==> config.mk <==
export PLATFORM = asap7
export DESIGN_NAME = bp_fpga_axi_read_mux
export DESIGN_NICKNAME = d
export VERILOG_FILES = /design/src/rtl/bp_fpga_host_pkg.sv /design/src/rtl/bp_fpga_rr_arb2.sv /design/src/rtl/bp_fpga_axi_read_mux.sv
export SDC_FILE = /design/constraint.sdc
export NUM_CORES = 1
export LEC_CHECK = 0
export BUFFER_PORTS_ARGS = -buffer_cell BUFx2_ASAP7_75t_R
export CORE_AREA = 1 1 16.7 16.9
export CORNER = WC
export DETAILED_ROUTE_END_ITERATION = 10
export DIE_AREA = 0 0 17.7 17.9
export PLACE_DENSITY = 0.49
export SETUP_SLACK_MARGIN = 2.0
export SLEW_MARGIN = 20
export SYNTH_ARGS = -nofsm -noshare
export SYNTH_HDL_FRONTEND = slang
export SYNTH_HIERARCHICAL = 1
export SYNTH_MINIMUM_KEEP_SIZE = 0
export SYNTH_SLANG_ARGS = --single-unit
==> constraint.sdc <==
# times in ps, capacitances in fF
create_clock -name aclk -period 326 [get_ports aclk]
set_input_delay 48.9 -clock aclk [delete_from_list [all_inputs] [get_ports aclk]]
set_output_delay 48.9 -clock aclk [all_outputs]
set_load 1 [all_outputs]
==> src/rtl/bp_fpga_host_pkg.sv <==
// Shared types for the FPGA host-side AXI blocks: FSM state encoding and
// AXI read-response codes.
package bp_fpga_host_pkg;

    typedef enum logic [1:0] {
        e_idle = 2'b00,
        e_ar   = 2'b01,
        e_r    = 2'b10
    } state_e;

    localparam logic [1:0] RRESP_OKAY   = 2'b00;
    localparam logic [1:0] RRESP_SLVERR = 2'b10;

    // Index of the winner for a one-hot two-way grant.
    function automatic logic grant_idx(input logic [1:0] grant_oh);
        return grant_oh[1];
    endfunction

endpackage

==> src/rtl/bp_fpga_rr_arb2.sv <==
// Two-input round-robin picker: combinational, the last-served pointer is
// owned by the caller.
module bp_fpga_rr_arb2 (
    input  logic [1:0] req,
    input  logic       last,
    output logic [1:0] grant
);

    always_comb begin
        grant = 2'b00;
        case (req)
            2'b01:   grant = 2'b01;
            2'b10:   grant = 2'b10;
            // On a tie the port that was not served last wins.
            2'b11:   grant = last ? 2'b01 : 2'b10;
            default: grant = 2'b00;
        endcase
    end

endmodule

==> src/rtl/bp_fpga_axi_read_mux.sv <==
// Two-to-one AXI4 read (AR/R) mux, one burst outstanding, round-robin grant.
// Optional R-ID checking is enabled with BP_FPGA_AXI_READ_MUX_RID_CHECK_EN.
module bp_fpga_axi_read_mux
    import bp_fpga_host_pkg::*;
#(
    parameter int AXI_ADDR_WIDTH = 64,
    parameter int AXI_DATA_WIDTH = 64,
    parameter int AXI_ID_WIDTH   = 4
) (
    input  logic                      aclk,
    input  logic                      aresetn,

    input  logic [AXI_ADDR_WIDTH-1:0] s0_axi_araddr,
    input  logic [AXI_ID_WIDTH-1:0]   s0_axi_arid,
    input  logic                      s0_axi_arlock,
    input  logic [3:0]                s0_axi_arcache,
    input  logic [2:0]                s0_axi_arprot,
    input  logic [7:0]                s0_axi_arlen,
    input  logic [2:0]                s0_axi_arsize,
    input  logic [1:0]                s0_axi_arburst,
    input  logic [3:0]                s0_axi_arqos,
    input  logic [3:0]                s0_axi_arregion,
    input  logic                      s0_axi_arvalid,
    output logic                      s0_axi_arready,
    output logic [AXI_DATA_WIDTH-1:0] s0_axi_rdata,
    output logic [AXI_ID_WIDTH-1:0]   s0_axi_rid,
    output logic                      s0_axi_rlast,
    output logic [1:0]                s0_axi_rresp,
    output logic                      s0_axi_rvalid,
    input  logic                      s0_axi_rready,

    input  logic [AXI_ADDR_WIDTH-1:0] s1_axi_araddr,
    input  logic [AXI_ID_WIDTH-1:0]   s1_axi_arid,
    input  logic                      s1_axi_arlock,
    input  logic [3:0]                s1_axi_arcache,
    input  logic [2:0]                s1_axi_arprot,
    input  logic [7:0]                s1_axi_arlen,
    input  logic [2:0]                s1_axi_arsize,
    input  logic [1:0]                s1_axi_arburst,
    input  logic [3:0]                s1_axi_arqos,
    input  logic [3:0]                s1_axi_arregion,
    input  logic                      s1_axi_arvalid,
    output logic                      s1_axi_arready,
    output logic [AXI_DATA_WIDTH-1:0] s1_axi_rdata,
    output logic [AXI_ID_WIDTH-1:0]   s1_axi_rid,
    output logic                      s1_axi_rlast,
    output logic [1:0]                s1_axi_rresp,
    output logic                      s1_axi_rvalid,
    input  logic                      s1_axi_rready,

    output logic [AXI_ADDR_WIDTH-1:0] m_axi_araddr,
    output logic [AXI_ID_WIDTH-1:0]   m_axi_arid,
    output logic                      m_axi_arlock,
    output logic [3:0]                m_axi_arcache,
    output logic [2:0]                m_axi_arprot,
    output logic [7:0]                m_axi_arlen,
    output logic [2:0]                m_axi_arsize,
    output logic [1:0]                m_axi_arburst,
    output logic [3:0]                m_axi_arqos,
    output logic [3:0]                m_axi_arregion,
    output logic                      m_axi_arvalid,
    input  logic                      m_axi_arready,
    input  logic [AXI_DATA_WIDTH-1:0] m_axi_rdata,
    input  logic [AXI_ID_WIDTH-1:0]   m_axi_rid,
    input  logic                      m_axi_rlast,
    input  logic [1:0]                m_axi_rresp,
    input  logic                      m_axi_rvalid,
    output logic                      m_axi_rready
);

    state_e     state_r;
    logic       grant_r;
    logic       last_r;

    logic [1:0] w_req;
    logic [1:0] w_grant;
    logic [1:0] w_arvalid;
    logic [1:0] w_rready;
    logic [1:0] w_arready;
    logic [1:0] w_rvalid;
    logic       w_in_ar;
    logic       w_in_r;
    logic       w_ar_hs;
    logic       w_r_hs;
    logic [1:0] w_rresp;

    assign w_req     = {s1_axi_arvalid, s0_axi_arvalid};
    assign w_arvalid = {s1_axi_arvalid, s0_axi_arvalid};
    assign w_rready  = {s1_axi_rready, s0_axi_rready};
    assign w_in_ar   = (state_r == e_ar);
    assign w_in_r    = (state_r == e_r);

    bp_fpga_rr_arb2 u_arb (
        .req   (w_req),
        .last  (last_r),
        .grant (w_grant)
    );

    // AR fields follow the registered grant; only arvalid is state-gated.
    always_comb begin
        m_axi_araddr   = grant_r ? s1_axi_araddr   : s0_axi_araddr;
        m_axi_arid     = grant_r ? s1_axi_arid     : s0_axi_arid;
        m_axi_arlock   = grant_r ? s1_axi_arlock   : s0_axi_arlock;
        m_axi_arcache  = grant_r ? s1_axi_arcache  : s0_axi_arcache;
        m_axi_arprot   = grant_r ? s1_axi_arprot   : s0_axi_arprot;
        m_axi_arlen    = grant_r ? s1_axi_arlen    : s0_axi_arlen;
        m_axi_arsize   = grant_r ? s1_axi_arsize   : s0_axi_arsize;
        m_axi_arburst  = grant_r ? s1_axi_arburst  : s0_axi_arburst;
        m_axi_arqos    = grant_r ? s1_axi_arqos    : s0_axi_arqos;
        m_axi_arregion = grant_r ? s1_axi_arregion : s0_axi_arregion;
    end

    assign m_axi_arvalid = w_in_ar && w_arvalid[grant_r];
    assign m_axi_rready  = w_in_r && w_rready[grant_r];
    assign w_ar_hs       = m_axi_arvalid && m_axi_arready;
    assign w_r_hs        = m_axi_rvalid && m_axi_rready;

    generate
        for (genvar gi = 0; gi < 2; gi++) begin : g_port
            assign w_arready[gi] = w_in_ar && (grant_r == 1'(gi)) && m_axi_arready;
            assign w_rvalid[gi]  = w_in_r  && (grant_r == 1'(gi)) && m_axi_rvalid;
        end
    endgenerate

    assign s0_axi_arready = w_arready[0];
    assign s1_axi_arready = w_arready[1];
    assign s0_axi_rvalid  = w_rvalid[0];
    assign s1_axi_rvalid  = w_rvalid[1];

    assign s0_axi_rdata = m_axi_rdata;
    assign s0_axi_rid   = m_axi_rid;
    assign s0_axi_rlast = m_axi_rlast;
    assign s0_axi_rresp = w_rresp;
    assign s1_axi_rdata = m_axi_rdata;
    assign s1_axi_rid   = m_axi_rid;
    assign s1_axi_rlast = m_axi_rlast;
    assign s1_axi_rresp = w_rresp;

    always_ff @(posedge aclk or negedge aresetn) begin
        if (!aresetn) begin
            state_r <= e_idle;
            grant_r <= 1'b0;
            last_r  <= 1'b1;
        end else begin
            case (state_r)
                e_idle: begin
                    if (|w_req) begin
                        grant_r <= grant_idx(w_grant);
                        state_r <= e_ar;
                    end
                end
                e_ar: begin
                    if (w_ar_hs) begin
                        state_r <= e_r;
                    end
                end
                e_r: begin
                    if (w_r_hs && m_axi_rlast) begin
                        last_r  <= grant_r;
                        state_r <= e_idle;
                    end
                end
                default: state_r <= e_idle;
            endcase
        end
    end

`ifdef BP_FPGA_AXI_READ_MUX_RID_CHECK_EN
    logic [AXI_ID_WIDTH-1:0] arid_r;
    logic                    rid_err_r;
    logic                    w_rid_mismatch;

    assign w_rid_mismatch = (m_axi_rid != arid_r);
    assign w_rresp        = w_rid_mismatch ? RRESP_SLVERR : m_axi_rresp;

    always_ff @(posedge aclk or negedge aresetn) begin
        if (!aresetn) begin
            arid_r    <= '0;
            rid_err_r <= 1'b0;
        end else begin
            if (w_in_ar && w_ar_hs) begin
                arid_r <= m_axi_arid;
            end
            if (w_r_hs && w_rid_mismatch) begin
                rid_err_r <= 1'b1;
`ifndef SYNTHESIS
                $error("bp_fpga_axi_read_mux: rid %0h does not match arid %0h", m_axi_rid, arid_r);
`endif
            end
        end
    end
`else
    assign w_rresp = m_axi_rresp;
`endif

endmodule
Yosys cells after proc, flatten, opt, wreduce, memory -nomap -nowiden
Cells that the tools add are included.

cells by class
  $add $sub $neg = 0
  multipliers = 0
  divide/modulo/power cells = 0
  $lt $le $gt $ge = 1
  equality and inequality tests = 8
  shift-type cells = 0
  mux-type cells = 20
  bitwise operators = 1
  reduce and logical (&&, ||, !) cells = 18

operator list
  kind                  number
  $mux W64              1
  $mux W4               4
  $logic_and A1 B1 Y1   13
  $pmux W2 S3           2
  $mux W2               5
  $mux W8               1
  $eq A2 B2 Y1 const B  3
  $mux W3               2
  $mux W1               5
  $eq A2 B1 Y1 const B  2
  $ne A2 B1 Y1 const B  2
  $reduce_and A2 Y1     2
  $reduce_and A3 Y1     1
  $logic_not A2 Y1      1
  $lt A1 B2 Y1 const B  1
  $ne A2 B2 Y1 const B  1
  $reduce_or A2 Y1      1
  $not A1 Y1            1

storage, ports and cells
  flip-flop bits (word level) = 4
  latch bits = 0
  memory bits (writable) = 0
  ROM bits = 0
  output and inout bits = 245
  memories kept = 0

Depth between registers and ports, before layout
Gate-level depths: netlist of run 1.

  depth after elaboration = 7
  gate-level depth with buffers = 5
  depth with buffers taken out = 4

By module
The synthesis of run 1 kept the hierarchy.

by module, submodules not included
  module                times used  cells an instance  area each (sq um)
  bp_fpga_axi_read_mux  1           390                33.024
  bp_fpga_rr_arb2       1           3                  0.277

Worst setup path before layout of run 1
Ideal clock, no wire load.

  path type = register to output
  from = register grant_r
  to = output port s1_axi_rvalid
  arrival time = 257.7 ps
  slack = 19.4 ps
  cell stages (with the launch flop) = 5
  path through = DFFASRHQNx1 INVx1 BUFx3 BUFx4f AND4x2

on the way
  word-level cells in the longest chain between the ends = 2

ends and longest elaborated chain
  item                               RTL line                     source
  start: declaration                 bp_fpga_axi_read_mux.sv:72   logic grant_r;
  start signal: assignment           bp_fpga_axi_read_mux.sv:148  grant_r <= grant_idx(w_grant);
  $logic_and A1 B1 Y1 (2 in series)  bp_fpga_axi_read_mux.sv:121  assign w_rvalid[gi] = w_in_r && (grant_r == 1'(gi)) && m_axi_rvalid;
  end: declaration                   bp_fpga_axi_read_mux.sv:48   output logic s1_axi_rvalid,

No other way between the ends.

Worst setup path in the final report of run 1
  from = register grant_r
  to = output port m_axi_arcache[3]

on the way
  word-level cells in the longest chain between the ends = 1

ends and longest elaborated chain
  item              RTL line                     source
  $mux W4           bp_fpga_axi_read_mux.sv:104  m_axi_arcache = grant_r ? s1_axi_arcache : s0_axi_arcache;
  end: declaration  bp_fpga_axi_read_mux.sv:54   output logic [3:0] m_axi_arcache,

No other way between the ends.

==> results of run 1 <==
[state kept, by name (all words and copies together), names as in the netlist]
signal	cells
state_r	2
grant_r	1
last_r	1
[worst min path at each step]
stage	cells past startpoint	slack [ps]	endpoint
4_1_cts	2	2	last_r$_DFFE_PN1P_
3_5_place_dp	1	44	last_r$_DFFE_PN1P_
2_1_floorplan	0	6	last_r$_DFFE_PN1P_
6_report	2	1	last_r$_DFFE_PN1P_
3_3_place_gp	1	45	last_r$_DFFE_PN1P_
5_1_grt	2	4	last_r$_DFFE_PN1P_
[metal layers]
layer  up-vias  global-route usage
M1        1481                   -
M2        1687               0.105
M3         381              0.0910
M4         291              0.0415
M5         106              0.0336
M6           6              0.0306
M7           -                   0
[where the power goes]
group | switching (W) | total, W | internal [W] | leakage, nW
registers | 0.00000471 | 0.0000235 | 0.0000188 | 9.21
clock network | 0.00000434 | 0.0000171 | 0.0000128 | 4.95
logic | 0.000254 | 0.000665 | 0.000410 | 696
[per-stage QoR]
stage / cell area (um^2) / total power, W / setup slack (ps)
4_1_cts: 53.2 / 0.000695 / -87.3
3_5_place_dp: 49.0 / 0.000563 / -32.2
5_1_grt: 54.1 / 0.000742 / -100
3_3_place_gp: 49.0 / 0.000565 / -32.1
6_report: 54.1 / 0.000705 / -90.3
2_1_floorplan: 33.3 / 0.000372 / 19.4
[layout by cell type, fill, tap and decap left out, drive strengths merged]
cell,instances
NAND2,1
TIEHI,4
AO21,101
OA21,1
AND3,4
AND4,3
OR3,1
INV,6
BUF,341
NOR2,1
OA211,1
AND2,101
NAND3,1
AO32,1
DFFASRHQN,4
AOI21,1
[layout make-up]
type	count	area (um^2)
Clock buffer	3	0.306
Fill cell	1150	191
Inverter	5	0.452
Multi-Input combinational cell	217	19.8
Sequential cell	4	1.52
Tap cell	116	3.38
Tie cell	4	0.175
Timing Repair Buffer	338	28.4
Timing Repair inverter	1	0.117
[critical path, stage by stage (launching register included)]
cell,delay (ps)
DFFASRHQNx1,96
BUFx6f,42
BUFx12f,36
BUFx12f,32
AND2x2,31
AO21x1,36
BUFx3,30
[what timing repair did]
action	in CTS	in global routing
gates cloned	6	2
resized for setup	90	15
pin swaps	5	6
hold buffers	1	0
setup endpoints to repair	106	106
setup buffers	5	0
endpoints found under the hold margin	4	0
==> qor.yml, run 1 <==
detailed_routing:
  vias: 3952
  drt_iter0_drc: 87
  drcViolationCount: 0
  dr_wl_m3_um: 593
  wl_mm: 1.66
  m4_wirelength_um: 238
  wl_m2_um: 517
  drtAntennaViolNets: 0
  avgRoutedWirePerCell_um: 2.41
  vias_per_cell: 5.74
  first_pass_iters: 3
clock_tree:
  cts.sink_count: 4
  cts_tree: "built"
  cts-htree-levels: 1
  clk_pin_slew_ps: 15
  cts_buffers: 3
  cts_buffer_depth: 2
  cts-root-buf: "BUFx4"
  worstSkewPairLatency_ps: 63
global_route:
  overflow: 0
  grt_pass1_vias: 3991
  grt_max_degree: 24
  grt_first_pass_wirelength_mm: 2.30
  grtUsageTotal: 0.0575
place:
  gp_congestion: 0.582
  dp_cells: 671
  dp_hpwl_mm: 1.36
  portBuffers: 307
finish:
  fin_cells: 688
  areaGrowthSynthToFinish_pct: 63.0
  n_antenna_cell: 0
  drive_above_1_share: 0.787
  nets: 847
  utilization: 0.221
die:
  dieArea_um2: 317
  fp.dieW_um: 17.7
  die_y_um: 17.9
  ios: 518
  design.core.area_um2: 245
  start_util: 0.135
  num_rows: 58
setup_path:
  reg2reg_depth: 7
  r2r_slack_ps: -31
  crit_end: "m_axi_arcache[3]"
  critPathRequiredTime_ps: 277
  critPathArrivalTime_ps: 367
  crit_fanout: 11
  startpoint_type: "flip-flop"
  crit_path_start: "grant_r$_DFFE_PN0P_"
  timing.rr.start: "grant_r$_DFFE_PN0P_"
  path_class: "reg -> out"
  reg2reg_to: "state_r[0]$_DFFE_PN0P_"
  critPathCaptureType: "primary output"
power:
  vdd_drop_max_uv: 3240
  powerDensity_nw_per_um2: 13000
  leakage_nw: 710
timing:
  relSlewSlack: 0.712
  tightest_slew_ps: 92.1
  fin_crit_sh: 1.28
  finalHoldViolations: 0
  rsz0062_at_grt: "yes"
  slew_violations: 0
  fmax_mhz: 2400
  setup-violations-final: 106
  layout_min_cycle_time_ps: 416
  fin_ws_ps: -90.3
  fin_skew_ps: 1.01
  holdWs_ps: 1.07
  finalSetupTns_ps: -8321
job:
  maxCapViolations: 0
outcome:
  status: "complete, but fails checks"
  violations: "setup timing"
synth:
  syn_area_um2: 33.2
  synth_cells: 392
  avgSynthCellArea_um2: 0.0847
  yosys_warnings: 33
worst_hold_path:
  hold_path.class: "in -> async"
Power figures use the tool's default switching activity.
==> run 2, diff against run 1 <==
--- a/config.mk
+++ b/config.mk
@@ -6,6 +6,7 @@
 export NUM_CORES = 1
 export LEC_CHECK = 0
 export BUFFER_PORTS_ARGS = -buffer_cell BUFx2_ASAP7_75t_R
+export CAP_MARGIN = 40
 export CORE_AREA = 1 1 16.7 16.9
 export CORNER = WC
 export DETAILED_ROUTE_END_ITERATION = 10
==> constraint.sdc (replaced) <==
# times in ps, capacitances in fF
create_clock -name aclk -period 326 [get_ports aclk]
set_input_delay 32.6 -clock aclk [delete_from_list [all_inputs] [get_ports aclk]]
set_output_delay 32.6 -clock aclk [all_outputs]
set_load 1 [all_outputs]
==> run 2 against run 1 <==
Effect of this change:
- the run still ends with setup timing unresolved
- global-route usage down 0.17 points
- setup slack better by 17 ps
- clock power hardly changed
- first-iteration DRC count shrank 51%
- register-to-register slack worse by 13 ps
- power is 10% lower
- flip-flop and latch count stayed put
- fmax is 4.2% higher
- worst hold slack improved by 5.9 ps
- final area shrank 3.9%
- critical endpoint is now m_axi_araddr[34]
==> qor.yml, run 2 (synthesized netlist as in run 1, its figures left out) <==
outcome:
  status: "complete, but fails checks"
  violations: "setup timing"
setup_path:
  timing.rr.start: "grant_r$_DFFE_PN0P_"
  critPathArrivalTime_ps: 367
  crit_fanout: 14
  startpoint_type: "flip-flop"
  critPathCaptureType: "primary output"
  reg2reg_depth: 7
  critPathRequiredTime_ps: 293
  reg2reg_to: "state_r[1]$_DFFE_PN0P_"
  path_class: "reg -> out"
  r2r_slack_ps: -44
clock_tree:
  cts_buffer_depth: 2
  cts.sink_count: 4
  cts-root-buf: "BUFx4"
  cts_tree: "built"
  cts-htree-levels: 1
  cts_buffers: 3
  worstSkewPairLatency_ps: 63
  clk_pin_slew_ps: 15
detailed_routing:
  avgRoutedWirePerCell_um: 2.34
  drcViolationCount: 0
  drtAntennaViolNets: 0
  vias_per_cell: 5.86
  drt_iter0_drc: 43
  wl_mm: 1.61
  first_pass_iters: 3
  vias: 4031
finish:
  fin_cells: 688
  n_antenna_cell: 0
  areaGrowthSynthToFinish_pct: 56.6
  largest-register: "state_r"
  largest_register_ffs: 2
  drive_above_1_share: 0.788
  utilization: 0.212
  layout_commonest_cell: "BUFx2"
  nets: 847
  top_regs: "state_r: 2 flops, grant_r: 1 flops, last_r: 1 flops"
  n_fill_cell: 1135
  mostFrequentLayoutCells: "305 x BUFx2, 101 x AO21x1, 94 x AND2x2, 18 x BUFx3, 13 x BUFx6f"
timing:
  fin_skew_ps: 1.17
  fin_crit_sh: 1.23
  setup-violations-final: 106
  layout_min_cycle_time_ps: 399
  tightest_slew_ps: 90.4
  relSlewSlack: 0.718
  slew_violations: 0
  fmax_mhz: 2500
  fin_ws_ps: -73.4
  holdWs_ps: 6.94
  finalHoldViolations: 0
  rsz0062_at_grt: "yes"
global_route:
  grtUsageTotal: 0.0558
  overflow: 0
  grt_pass1_vias: 4002
  grt_first_pass_wirelength_mm: 2.25
  grt_max_degree: 31
die:
  start_util: 0.135
  design.core.area_um2: 245
  fp.dieW_um: 17.7
  num_rows: 58
  die_y_um: 17.9
  dieArea_um2: 317
  ios: 518
job:
  maxCapViolations: 0
place:
  dp_hpwl_mm: 1.38
  dp_cells: 672
  gp_congestion: 0.592
  portBuffers: 307
worst_hold_path:
  hold_path.class: "in -> async"
power:
  leakage_nw: 653
  powerDensity_nw_per_um2: 12200
  vdd_drop_max_uv: 3130
[run 2: cell count changes in the layout (fill, tap and decap cells not counted), moves of 2 or more]
cell / delta
AND2x4: -3
BUFx4f: -2
BUFx3: -30
BUFx2: +38
AND2x2: +3
BUFx6f: +4
BUFx12f: -9
[run 2: final cells by class]
| cell class | instances | area, um^2 | share of cell area |
|---|---|---|---|
| repair buffers | 339 | 26.5 | 0.510 |
| tie cells | 4 | 0.175 | 0.00337 |
| flip-flops and latches | 4 | 1.52 | 0.0292 |
| inverters | 5 | 0.423 | 0.00813 |
| clock buffers | 3 | 0.306 | 0.00589 |
| multi-input cells | 217 | 19.7 | 0.379 |
| well taps | 116 | 3.38 | 0.0651 |
[run 2: worst max-delay path: stages (launching register included)]
cell and delay [ps]:
DFFASRHQNx1 112, BUFx6f 52, BUFx6f 38, AND2x2 35, AO21x1 32, BUFx2 30
[run 2: routing by layer]
layer	up-vias	global-route usage	wire length [um]
M3	430	0.0843	556
M6	6	0.0306	87
M4	295	0.0426	266
M5	101	0.0345	206
M1	1481	-	-
M7	-	0	0
M2	1718	0.102	490
[run 2: how the worst max path moves through the flow]
stage / from / end / slack [ps] / cells past startpoint
after floorplan: state_r[0]$_DFFE_PN0P_ / state_r[1]$_DFFE_PN0P_ / 28 / 4
after global placement: grant_r$_DFFE_PN0P_ / m_axi_araddr[31] / -14 / 5
after detailed placement: grant_r$_DFFE_PN0P_ / m_axi_araddr[36] / -20 / 5
after CTS: grant_r$_DFFE_PN0P_ / m_axi_araddr[31] / -75 / 5
after global routing: grant_r$_DFFE_PN0P_ / m_axi_arlen[0] / -84 / 5
final: grant_r$_DFFE_PN0P_ / m_axi_araddr[34] / -73 / 5
[run 2: timing repair]
item,CTS,global route
pin swaps,6,2
cloned,3,1
resized for setup,49,12
hold buffers,2,0
endpoints found under the hold margin,4,0
setup endpoints to repair,106,106
setup buffers,5,3
[run 2: power breakdown]
part | internal, W | switching, W | total [W]
logic | 0.000357 | 0.000235 | 0.000593
clock network | 0.0000128 | 0.00000458 | 0.0000174
registers | 0.0000188 | 0.00000634 | 0.0000251
[run 2: stage by stage]
step / instance area (um^2) / setup WS [ps] / setup TNS (ps) / total power (W)
after floorplan: 33.3 / 28.5 / 0 / 0.000372
after global placement: 48.8 / -14.3 / -595 / 0.000557
after detailed placement: 48.8 / -19.7 / -776 / 0.000555
after CTS: 51.5 / -74.9 / -7027 / 0.000632
after global routing: 52.0 / -84.0 / -8092 / 0.000669
final: 52.0 / -73.4 / -6831 / 0.000635
==> run 3, diff against run 2 <==
--- a/config.mk
+++ b/config.mk
@@ -11,7 +11,6 @@
 export CORNER = WC
 export DETAILED_ROUTE_END_ITERATION = 10
 export DIE_AREA = 0 0 17.7 17.9
-export PLACE_DENSITY = 0.49
 export SETUP_SLACK_MARGIN = 2.0
 export SLEW_MARGIN = 20
 export SYNTH_ARGS = -nofsm -noshare
==> run 3 against run 2 <==
Effect of this change:
- the run still ends with setup timing unresolved
- critical path type unchanged
- cell count fell by 1.0%
- flip-flop and latch count unchanged
- fmax is 2.5% higher
- via count is 0.35% higher
- non-clock buffer count down 7
- wire length fell by 1.1%
- clock skew is 0.10 ps higher
- utilization is 0.41 points higher
- register-to-register slack improved by 20 ps
- critical path depth did not move
==> qor.yml, run 3 (synthesized netlist as in run 1, its figures left out) <==
setup_path:
  critPathCaptureType: "primary output"
  path_depth: 5
  critPathArrivalTime_ps: 357
  path_cells: "BUFx6f, BUFx6f, AND2x2, AO21x1, BUFx2"
  critPathRequiredTime_ps: 293
  r2r_slack_ps: -25
  cpPeakStageDelay_ps: 102
  path_class: "reg -> out"
  timing.rr.start: "grant_r$_DFFE_PN0P_"
  crit_fanout: 9
  startpoint_type: "flip-flop"
  crit_buf_inv: 3
  reg2reg_depth: 6
  critPathMostFrequentCell: "BUFx6f"
  cp_slowest_cell: "DFFASRHQNx1"
  reg2reg_to: "state_r[0]$_DFFE_PN0P_"
  crit_family: "buffers and inverters"
finish:
  fin_cells: 681
  areaGrowthSynthToFinish_pct: 59.6
  layout_commonest_cell: "BUFx2"
  top_regs: "state_r: 2 flops, grant_r: 1 flops, last_r: 1 flops"
  n_fill_cell: 1078
  largest-register: "state_r"
  n_antenna_cell: 0
  drive_above_1_share: 0.784
  nets: 840
  seqCellArea_um2: 1.52
  largest_register_ffs: 2
  multi_input_area_um2: 20.5
  mostFrequentLayoutCells: "277 x BUFx2, 101 x AO21x1, 79 x AND2x2, 41 x BUFx3, 22 x AND2x4"
worst_hold_path:
  hold_path.class: "in -> async"
clock_tree:
  cts-root-buf: "BUFx4"
  cts_buffers: 3
  cts_tree: "built"
  cts.sink_count: 4
  cts-htree-levels: 1
  worstSkewPairLatency_ps: 63
  cts_buffer_depth: 2
  clk_pin_slew_ps: 16
detailed_routing:
  avgRoutedWirePerCell_um: 2.33
  drtAntennaViolNets: 0
  vias: 4045
  wl_mm: 1.59
  first_pass_iters: 3
  drt_iter0_drc: 45
  vias_per_cell: 5.94
  drcViolationCount: 0
die:
  num_rows: 58
  fp.dieW_um: 17.7
  start_util: 0.135
  die_y_um: 17.9
  design.core.area_um2: 245
  dieArea_um2: 317
  ios: 518
outcome:
  status: "complete, but fails checks"
  violations: "setup timing"
power:
  p_switching_w: 0.000254
  combPwrFrac: 0.937
  vdd_drop_max_uv: 3200
  powerDensity_nw_per_um2: 12500
  p_int_w: 0.000408
  leakage_nw: 684
  p_sw_frac: 0.383
  power_frac_clock: 0.027
  seq_power_share: 0.036
place:
  portBuffers: 307
  dp_cells: 666
  place_ws_ps: -20.3
  gp_congestion: 0.577
  dp_hpwl_mm: 1.33
global_route:
  overflow: 0
  grtUsageTotal: 0.0543
  grt_first_pass_wirelength_mm: 2.20
  grt_pass1_vias: 4092
  grt_max_degree: 26
timing:
  slew_violations: 0
  fin_crit_sh: 1.19
  layout_min_cycle_time_ps: 390
  setup-violations-final: 106
  rsz0062_at_grt: "yes"
  relSlewSlack: 0.717
  tightest_slew_ps: 90.5
  finalHoldViolations: 0
  fmax_mhz: 2570
  fin_ws_ps: -63.5
  fin_skew_ps: 1.27
job:
  maxCapViolations: 0
-- run 3: worst max-delay path by stage --
stage                                      start                     end
after floorplan           state_r[0]$_DFFE_PN0P_  state_r[1]$_DFFE_PN0P_
final                        grant_r$_DFFE_PN0P_        m_axi_arcache[2]
after global routing         grant_r$_DFFE_PN0P_        m_axi_araddr[19]
after detailed placement     grant_r$_DFFE_PN0P_        m_axi_araddr[60]
after global placement       grant_r$_DFFE_PN0P_        m_axi_araddr[49]
after CTS                    grant_r$_DFFE_PN0P_        m_axi_araddr[23]
-- run 3: worst min-delay path: stages --
cell	delay, ps
BUFx2	19
BUFx2	23
BUFx2	33
-- run 3: per-layer routing --
layer | up-vias | wire (um) | track usage
M1 | 1467 | - | -
M2 | 1759 | 485 | 0.0987
M3 | 413 | 572 | 0.0863
M4 | 281 | 247 | 0.0358
M5 | 123 | 209 | 0.0354
M6 | 2 | 75 | 0.0277
M7 | - | 0 | 0
-- run 3: cell type report --
type / count / area share
clock buffer: 3 / 0.00578
multi-input combinational: 217 / 0.387
sequential: 4 / 0.0286
inverter: 5 / 0.00715
timing repair buffer: 332 / 0.504
tap: 116 / 0.0638
tie: 4 / 0.00330
-- run 3: what timing repair did --
item                                    in CTS  in global routing
endpoints found under the hold margin        4                  0
cloned                                       4                  2
setup buffers                                4                  1
gates resized for setup                     67                 29
endpoints found under the setup margin     103                106
pin swaps                                   15                  4
hold buffers                                 2                  0
-- run 3: stage by stage --
stage | area, um^2 | util | power (W) | TNS [ps] | hold slack, ps
after floorplan | 33.3 | - | 0.000372 | 0 | -10.2
after global placement | 48.3 | 0.197 | 0.000544 | -824 | 27.4
after detailed placement | 48.3 | 0.197 | 0.000545 | -888 | 26.9
after CTS | 52.3 | 0.213 | 0.000651 | -5804 | 4.53
after global routing | 53.0 | 0.216 | 0.000695 | -6935 | 8.46
final | 53.0 | 0.216 | 0.000663 | -5769 | 5.17
-- run 3: power groups by stage --
stage / Sequential, W / Combinational (W) / Clock (W)
finish: 0.0000239 / 0.000622 / 0.0000176
global route: 0.0000242 / 0.000653 / 0.0000184
CTS: 0.0000239 / 0.000609 / 0.0000178
detailed placement: 0.0000253 / 0.000520 / 0
global placement: 0.0000254 / 0.000519 / 0
floorplan: 0.0000246 / 0.000347 / 0
